==> config.mk <==
export PLATFORM = asap7
export DESIGN_NAME = ic_sram_port
export DESIGN_NICKNAME = d
export VERILOG_FILES = /design/src/rtl/ic_sram_port.sv
export SDC_FILE = /design/constraint.sdc
export NUM_CORES = 1
export LEC_CHECK = 0
export BUFFER_PORTS_ARGS = -buffer_cell BUFx4_ASAP7_75t_R
export CORE_MARGIN = 1.5
export CORE_UTILIZATION = 50
export CORNER = BC
export DETAILED_ROUTE_END_ITERATION = 6
export GPL_ROUTABILITY_DRIVEN = 0
export HOLD_SLACK_MARGIN = 15.0
export PLACE_DENSITY_LB_ADDON = 0.08
export RECOVER_POWER = 25
export SETUP_SLACK_MARGIN = 15.0
export SKIP_LAST_GASP = 1
export SYNTH_ARGS = -nofsm -noshare
export SYNTH_HDL_FRONTEND = slang
export SYNTH_SLANG_ARGS = --single-unit
==> constraint.sdc <==
# times in ps, capacitances in fF
create_clock -name g_clk -period 170 [get_ports g_clk]
set_input_delay 25.5 -clock g_clk [delete_from_list [all_inputs] [get_ports g_clk]]
set_output_delay 25.5 -clock g_clk [all_outputs]
set_load 1 [all_outputs]
==> src/rtl/ic_sram_port.sv <==
// Memory-side target for one interconnect master port: decodes req/gnt requests onto a
// single-port synchronous SRAM and returns in-order recv/ack responses via a small FIFO.
module ic_sram_port #(
    parameter logic [31:0] MAP_MATCH = 32'h2000_0000,
    parameter logic [31:0] MAP_MASK  = 32'hFFFF_0000,
    parameter int unsigned SRAM_AW   = 14,
    parameter int unsigned RSP_DEPTH = 2
) (
    input  logic               g_clk,
    input  logic               g_resetn,
    input  logic               mem_req,
    input  logic               mem_wen,
    input  logic [3:0]         mem_strb,
    input  logic [31:0]        mem_wdata,
    input  logic [31:0]        mem_addr,
    output logic               mem_gnt,
    output logic               mem_recv,
    input  logic               mem_ack,
    output logic               mem_error,
    output logic [31:0]        mem_rdata,
    output logic               sram_cen,
    output logic               sram_wen,
    output logic [3:0]         sram_strb,
    output logic [SRAM_AW-1:0] sram_addr,
    output logic [31:0]        sram_wdata,
    input  logic [31:0]        sram_rdata
);

    localparam int unsigned PTR_W = $clog2(RSP_DEPTH);
    localparam int unsigned CNT_W = PTR_W + 1;
    localparam int unsigned OCC_W = CNT_W + 1;

    logic                 inflight_q, inflight_d;
    logic                 pend_err_q, pend_err_d;
    logic                 pend_wr_q, pend_wr_d;
    logic [31:0]          fifo_data_q [RSP_DEPTH];
    logic [RSP_DEPTH-1:0] fifo_err_q;
    logic [PTR_W-1:0]     rd_ptr_q, rd_ptr_d;
    logic [PTR_W-1:0]     wr_ptr_q, wr_ptr_d;
    logic [CNT_W-1:0]     fifo_cnt_q, fifo_cnt_d;

    logic             hit, bad;
    logic [OCC_W-1:0] occ;
    logic             fifo_empty;
    logic [31:0]      cur_rdata;
    logic             push, pop;

    // Request decode and acceptance
    assign hit     = (mem_addr & MAP_MASK) == MAP_MATCH;
    assign bad     = !hit || (mem_addr[1:0] != 2'b00);
    assign occ     = OCC_W'(inflight_q) + OCC_W'(fifo_cnt_q);
    assign mem_gnt = mem_req && (occ < OCC_W'(RSP_DEPTH));

    assign sram_cen   = mem_gnt && !bad;
    assign sram_wen   = mem_wen;
    assign sram_strb  = mem_strb;
    assign sram_addr  = mem_addr[SRAM_AW+1:2];
    assign sram_wdata = mem_wdata;

    // Response word of the previous-cycle accept; writes and errors return zero data
    assign cur_rdata  = (pend_err_q || pend_wr_q) ? 32'h0 : sram_rdata;
    assign fifo_empty = (fifo_cnt_q == '0);

    // FIFO head has priority; the fresh word bypasses only when nothing is buffered
    assign mem_recv  = !fifo_empty || inflight_q;
    assign mem_error = !fifo_empty ? fifo_err_q[rd_ptr_q]  : (inflight_q && pend_err_q);
    assign mem_rdata = !fifo_empty ? fifo_data_q[rd_ptr_q] : (inflight_q ? cur_rdata : 32'h0);

    assign pop  = !fifo_empty && mem_ack;
    assign push = inflight_q && !(fifo_empty && mem_ack);

    always_comb begin
        inflight_d = mem_gnt;
        pend_err_d = pend_err_q;
        pend_wr_d  = pend_wr_q;
        rd_ptr_d   = rd_ptr_q;
        wr_ptr_d   = wr_ptr_q;
        fifo_cnt_d = fifo_cnt_q;
        if (mem_gnt) begin
            pend_err_d = bad;
            pend_wr_d  = mem_wen;
        end
        if (pop) begin
            rd_ptr_d = rd_ptr_q + PTR_W'(1);
        end
        if (push) begin
            wr_ptr_d = wr_ptr_q + PTR_W'(1);
        end
        case ({push, pop})
            2'b10:   fifo_cnt_d = fifo_cnt_q + CNT_W'(1);
            2'b01:   fifo_cnt_d = fifo_cnt_q - CNT_W'(1);
            default: fifo_cnt_d = fifo_cnt_q;
        endcase
    end

    always_ff @(posedge g_clk or negedge g_resetn) begin
        if (!g_resetn) begin
            inflight_q <= 1'b0;
            pend_err_q <= 1'b0;
            pend_wr_q  <= 1'b0;
            rd_ptr_q   <= '0;
            wr_ptr_q   <= '0;
            fifo_cnt_q <= '0;
        end else begin
            inflight_q <= inflight_d;
            pend_err_q <= pend_err_d;
            pend_wr_q  <= pend_wr_d;
            rd_ptr_q   <= rd_ptr_d;
            wr_ptr_q   <= wr_ptr_d;
            fifo_cnt_q <= fifo_cnt_d;
        end
    end

    always_ff @(posedge g_clk or negedge g_resetn) begin
        if (!g_resetn) begin
            for (int unsigned i = 0; i < RSP_DEPTH; i++) begin
                fifo_data_q[i] <= '0;
            end
            fifo_err_q <= '0;
        end else if (push) begin
            fifo_data_q[wr_ptr_q] <= cur_rdata;
            fifo_err_q[wr_ptr_q]  <= pend_err_q;
        end
    end

    a_fifo_bound: assert property (@(posedge g_clk) disable iff (!g_resetn)
        fifo_cnt_q <= CNT_W'(RSP_DEPTH));
    a_occ_bound: assert property (@(posedge g_clk) disable iff (!g_resetn)
        occ <= OCC_W'(RSP_DEPTH));
    a_no_pop_empty: assert property (@(posedge g_clk) disable iff (!g_resetn)
        pop |-> !fifo_empty);

endmodule

==> impl_metrics.toml, run 1 <==
[drt]
dr.pass1.iters = 3
wl_per_cell_um = 2.28
dr.first_iter.drc_count = 153
drt_wl_total_um = 1770
drc_errors = 0
drtAntennaViolNets = 0
via_count = 5558
post_drt_via_cell_ratio = 7.18

[sta]
drv_slew = 0
skew_ps = 2.65
period_minus_slack_ps = 224
slew_headroom = 0.669
setup_violations = 106
finalHoldViolCount = 0
fin_crit_sh = 1.32
setup_slack_ps = -54.4
max_freq_mhz = 4460
tightest_slew_ps = 106
rsz0062_at_grt = "yes"

[final_layout]
multiInputGateArea_um2 = 32.7
finalInstanceArea_um2 = 91.5
nets = 792
fillers = 680
regArea_um2 = 27.7
drive_gt1_frac = 0.486
area_growth_pct = 33.8
diodes = 0
final_cells = 774

[clock_tree]
htreeDepth = 3
cts_tree = "built"
cts_buffers = 9
clock_latency_ps = 47
clkSinkCount = 73
cts_root_buffer = "BUFx4"
path_clk_slew_ps = 17
cts_buffer_depth = 2

[global_route]
grt_max_degree = 32
grt_overflow = 0
grt_pass1_wl_um = 2660
grt_pass1_vias = 5137
grt_util_all_layers = 0.0970

[die]
die_h_um = 14.7
io_pins = 192
die_w_um = 14.7
start_util = 0.517
fp.coreArea_um2 = 132
num_rows = 42
dieArea_um2 = 216

[synthesis]
synth_warnings = 1
synth-simple-area-share = 0.117
syn-mean-instance-area_um2 = 0.136
ys_seq_area_frac = 0.405
synth_compound_area_frac = 0.325
yosysUniqueCellTypes = 29
synth_comb_area_leader = "compound AO/OA/AOI/OAI gates"
yosys.area_share.adder = 0
netlist_area_um2 = 68.4
synth_seq_cells = 73
synthXorXnorAreaFrac = 0.00725
synthesis.instances = 502

[run_status]
status = "finished with violations"
violations = "negative setup slack"

[place]
io_buffers = 91
dp_cells = 681
place_area_um2 = 78.0
dp_slack_ps = -5.80
hpwlAfterDp_um = 1040

[critical_path]
cp-start-kind = "flop"
arrival_ps = 199
cp-end-kind = "primary output"
critical_path_class = "reg2out"
ff2ff_path_depth = 9
worstPathMaxFanout = 8
required_ps = 145

[min_path]
holdPathStages = 4
worstHoldPathType = "in2reg"

[power]
ir_drop_uv = 14900
p_per_area_mw_per_mm2 = 56300
leakage_nw = 53.6

[run]
cap_violations = 0
## Yosys cell counts
library cell	instances	area share
BUFx2	75	0.080
DFFASRHQNx1	73	0.40
OAI21x1	67	0.11
OA21x2	66	0.098
INVx1	37	0.024
AO21x1	36	0.046
OA211x2	35	0.060
NAND2x1	34	0.043
AND3x1	32	0.041
BUFx3	6	0.0077
BUFx6f	6	0.013
NOR2x1	6	0.0077
OR4x1	5	0.0075
BUFx12f	4	0.015
AND2x2	3	0.0038
BUFx4f	2	0.0034
OR2x6	2	0.0051
XNOR2x2	2	0.0047
AO31x2	1	0.0034
BUFx5	1	0.0017
INVx2	1	0.00085
NAND2x2	1	0.0021
NOR3x1	1	0.0023
OA31x2	1	0.0032
OR2x2	1	0.0013
OR3x1	1	0.0013
OR5x1	1	0.0017
TIEHIx1	1	0.00064
XNOR2x1	1	0.0026
## repair_timing
action,in CTS,in global routing
setup buffers,14,6
setup endpoints to repair,103,107
resized for setup,72,62
hold buffers,38,0
hold endpoints to repair,94,0
pin swaps,9,52
cloned,16,5
## area by class of cell
type,count,area share
tie,73,0.0349
multi-input combinational,303,0.357
inverter,38,0.0183
clock buffer,14,0.0162
sequential,73,0.302
timing repair buffer,189,0.244
tap,84,0.0268
## worst paths after layout
| check | start | to | slack [ps] |
|---|---|---|---|
| max in group asynchronous | g_resetn | inflight_q | 110 |
| hold / removal | mem_wen | pend_wr_q | 20 |
| min in group asynchronous | g_resetn | fifo_data_q[39] | 26 |
| hold reg to reg | fifo_data_q[15] | fifo_data_q[15] | 48 |
| setup / recovery | rd_ptr_q | mem_rdata[13] | -54 |
| setup reg to reg | fifo_cnt_q[0] | fifo_data_q[8] | -33 |
## through the flow
step                setup TNS [ps]  hold slack [ps]   util  power [mW]
finish                       -3808             19.9  0.692        5.16
global route                 -4378             18.0  0.692        5.32
CTS                          -3719             17.2  0.670        4.91
detailed placement            -380             32.8  0.590        4.03
global placement             -99.7             33.4  0.590        4.00
floorplan                        0             8.60      -        3.55
## registers in the layout, indices dropped and copies added, names as in the netlist
register	count
fifo_cnt_q	2
fifo_data_q	64
inflight_q	1
pend_err_q	1
rd_ptr_q	1
fifo_err_q	2
pend_wr_q	1
wr_ptr_q	1
## worst max-delay path, cell delays in order, from the launching register on
cell         delay, ps
DFFASRHQNx1         44
BUFx6f              22
BUFx12f             18
NAND2x1              7
OA211x2             26
AO21x1              18
BUFx4f              13
## layout by cell type, fill, tap and decap left out, drive strengths merged
| master | n |
|---|---|
| NAND2 | 35 |
| XNOR2 | 3 |
| OR2 | 10 |
| AND3 | 32 |
| OR4 | 5 |
| OA31 | 1 |
| AO31 | 1 |
| OR3 | 1 |
| INV | 38 |
| OAI21 | 67 |
| AO21 | 36 |
| OA21 | 66 |
| NOR3 | 1 |
| TIEHI | 73 |
| AND2 | 3 |
| NOR2 | 6 |
| OR5 | 1 |
| OA211 | 35 |
| DFFASRHQN | 73 |
| BUF | 203 |
## cells by family (layout without fill, tap and decap cells)
| group | after synthesis | after routing |
|---|---|---|
| AO/OA/AOI/OAI | 206 | 206 |
| buffers and inverters | 132 | 241 |
| AND/OR/NAND/NOR | 87 | 94 |
| flip-flops | 73 | 73 |
| XOR/XNOR | 3 | 3 |
| other | 1 | 73 |
## routing by layer
layer  track usage  wire length (um)  vias up  share of wire
M1               -                 -     1966              -
M2           0.223               633     3030           0.36
M3           0.191               848      417           0.48
M4          0.0321               222      125           0.13
M5          0.0267                58       20          0.033
M6         0.00350                 3        0         0.0017
M7               0                 0        -              0
## power by group
| group | switching [mW] | internal [mW] | total (mW) |
|---|---|---|---|
| sequential | 0.333 | 1.13 | 1.47 |
| clock | 0.214 | 0.201 | 0.416 |
| combinational | 1.39 | 1.88 | 3.27 |
Note: power is estimated with default switching activity, not from simulation.
==> run 2: changes to the inputs <==
--- a/config.mk
+++ b/config.mk
@@ -7,10 +7,11 @@
 export LEC_CHECK = 0
 export BUFFER_PORTS_ARGS = -buffer_cell BUFx4_ASAP7_75t_R
 export CORE_MARGIN = 1.5
-export CORE_UTILIZATION = 50
+export CORE_UTILIZATION = 47
 export CORNER = BC
 export DETAILED_ROUTE_END_ITERATION = 6
 export GPL_ROUTABILITY_DRIVEN = 0
+export GPL_TIMING_DRIVEN = 0
 export HOLD_SLACK_MARGIN = 15.0
 export PLACE_DENSITY_LB_ADDON = 0.08
 export RECOVER_POWER = 25
==> constraint.sdc (replaced) <==
# times in ps, capacitances in fF
create_clock -name g_clk -period 190 [get_ports g_clk]
set_input_delay 28.5 -clock g_clk [delete_from_list [all_inputs] [get_ports g_clk]]
set_output_delay 28.5 -clock g_clk [all_outputs]
set_load 1 [all_outputs]
==> run 2 against run 1 <==
The run still ends with negative setup slack unresolved; final area increased by 9.5%; clock-buffer cell count is 1 higher; flip-flop and latch count unchanged; clock skew about the same; register-to-register slack worse by 13 ps; first-iteration DRC count shrank 4.6%; setup slack gained 7.3 ps; final cell count rose by 15%; hold slack worse by 1.5 ps; sequential power shrank 13%; wire length increased by 14%.
==> impl_metrics.toml, run 2 (synthesis gave the netlist of run 1 again) <==
[run_status]
status = "finished with violations"
violations = "negative setup slack"

[critical_path]
arrival_ps = 209
crit_start = "fifo_cnt_q[1]"
cp-end-kind = "primary output"
crit_end = "mem_rdata[0]"
critical_path_class = "reg2out"
r2r_end = "fifo_data_q[25]"
worstPathMaxFanout = 8
ff2ff_path_depth = 12
r2r_start = "fifo_cnt_q[0]"
required_ps = 162
cp-start-kind = "flop"
r2r_slack_ps = -45

[power]
leakage_nw = 59.7
p_per_area_mw_per_mm2 = 46300
ir_drop_uv = 10500

[die]
io_pins = 192
die_h_um = 15.1
dieArea_um2 = 227
num_rows = 44
start_util = 0.478
die_w_um = 15.1
fp.coreArea_um2 = 143

[sta]
fin_crit_sh = 1.25
slew_headroom = 0.175
finalHoldViolCount = 0
tightest_slew_ps = 264
setup_violations = 104
setup_tns_ps = -4149
drv_slew = 0
period_minus_slack_ps = 237
max_freq_mhz = 4220
rsz0062_at_grt = "yes"
setup_slack_ps = -47.1
skew_ps = 2.64

[final_layout]
final_cells = 891
final_common_cell = "BUFx4"
area_growth_pct = 46.5
diodes = 0
drive_gt1_frac = 0.548
largest_reg_flops = 64
regMostFlops = "fifo_data_q"
fin_util = 0.701
nets = 904
reg.largest.list = "fifo_data_q (64), fifo_cnt_q (2), fifo_err_q (2)"
mostFrequentLayoutCells = "BUFx4 (113), BUFx2 (103), DFFASRHQNx1 (73), TIEHIx1 (73), OAI21x1 (67)"

[place]
dp_cells = 803
io_buffers = 141
dp_slack_ps = -11.6
hpwlAfterDp_um = 1410

[drt]
drc_errors = 0
dr.pass1.iters = 2
post_drt_via_cell_ratio = 6.85
wl_per_cell_um = 2.26
drt_wl_total_um = 2010
drtAntennaViolNets = 0
dr.first_iter.drc_count = 146
via_count = 6103

[clock_tree]
htreeDepth = 3
cts_tree = "built"
cts_root_buffer = "BUFx4"
clkSinkCount = 73
cts_buffers = 9
path_clk_slew_ps = 16
cts_buffer_depth = 2
clock_latency_ps = 47

[global_route]
grt_pass1_vias = 5670
grt_pass1_wl_um = 2980
grt_max_degree = 74
grt_util_all_layers = 0.104
grt_overflow = 0

[run]
cap_violations = 0

[min_path]
holdPathStages = 3
worstHoldPathType = "in2reg"
[run 2: cell types whose count changed in the layout (fill, tap and decap cells not counted), moves of 3 or more]
cell,delta
OR2x6,-5
BUFx3,+5
NAND2x1,+10
BUFx4f,+3
BUFx2,+60
BUFx6f,+5
BUFx4,+49
BUFx12f,-3
NAND2x2,-10
[run 2: worst min-delay path by stage]
stage / start / to
2_1_floorplan: g_resetn / fifo_cnt_q[0]
4_1_cts: sram_rdata[20] / fifo_data_q[20]
3_3_place_gp: fifo_data_q[2] / fifo_data_q[2]
3_5_place_dp: fifo_data_q[15] / fifo_data_q[15]
5_1_grt: sram_rdata[0] / fifo_data_q[32]
6_report: sram_rdata[0] / fifo_data_q[32]
[run 2: metrics by stage]
stage / total power, mW / hold WS (ps) / area, um^2
final: 4.64 / 18.4 / 100
after CTS: 4.39 / 15.2 / 95.3
after detailed placement: 3.80 / 48.0 / 88.5
after global routing: 4.78 / 16.3 / 100
after global placement: 3.76 / 47.6 / 88.5
after floorplan: 3.16 / 11.6 / 71.6
[run 2: metal layers]
metal / part of all wire / vias to the layer above / track usage / wire length (um)
M4: 0.13 / 102 / 0.0402 / 261
M1: - / 2186 / - / -
M2: 0.34 / 3272 / 0.215 / 677
M6: 0 / 0 / 0 / 0
M7: 0 / - / 0 / 0
M5: 0.053 / 0 / 0.0429 / 107
M3: 0.48 / 543 / 0.211 / 964
[run 2: final cells by class]
| cell class | count | area, um^2 |
|---|---|---|
| buffer | 94 | 10.0 |
| sequential | 73 | 27.7 |
| clock buffer | 15 | 1.46 |
| fill | 754 | 42.8 |
| inverter | 38 | 1.69 |
| tap | 88 | 2.57 |
| tie | 73 | 3.19 |
| multi-input combinational | 297 | 31.2 |
| timing repair buffer | 213 | 22.4 |
[run 2: what timing repair did]
item / 4_1_cts / 5_1_grt
setup endpoints to repair: 36 / 107
hold buffers: 32 / 3
setup buffers: 11 / 13
gates cloned: 3 / 11
hold endpoints to repair: 120 / 8
pin swaps: 16 / 8
gates resized for setup: 80 / 54
[run 2: report_power, final]
group,internal [mW],switching (mW)
Combinational,1.72,1.27
Clock,0.170,0.195
Sequential,1.02,0.266
[run 2: worst max-delay path: stages (launching register included)]
cell,delay (ps)
DFFASRHQNx1,43
BUFx6f,16
NAND2x2,19
NOR2x2,27
BUFx6f,22
AO21x1,19
BUFx4f,14
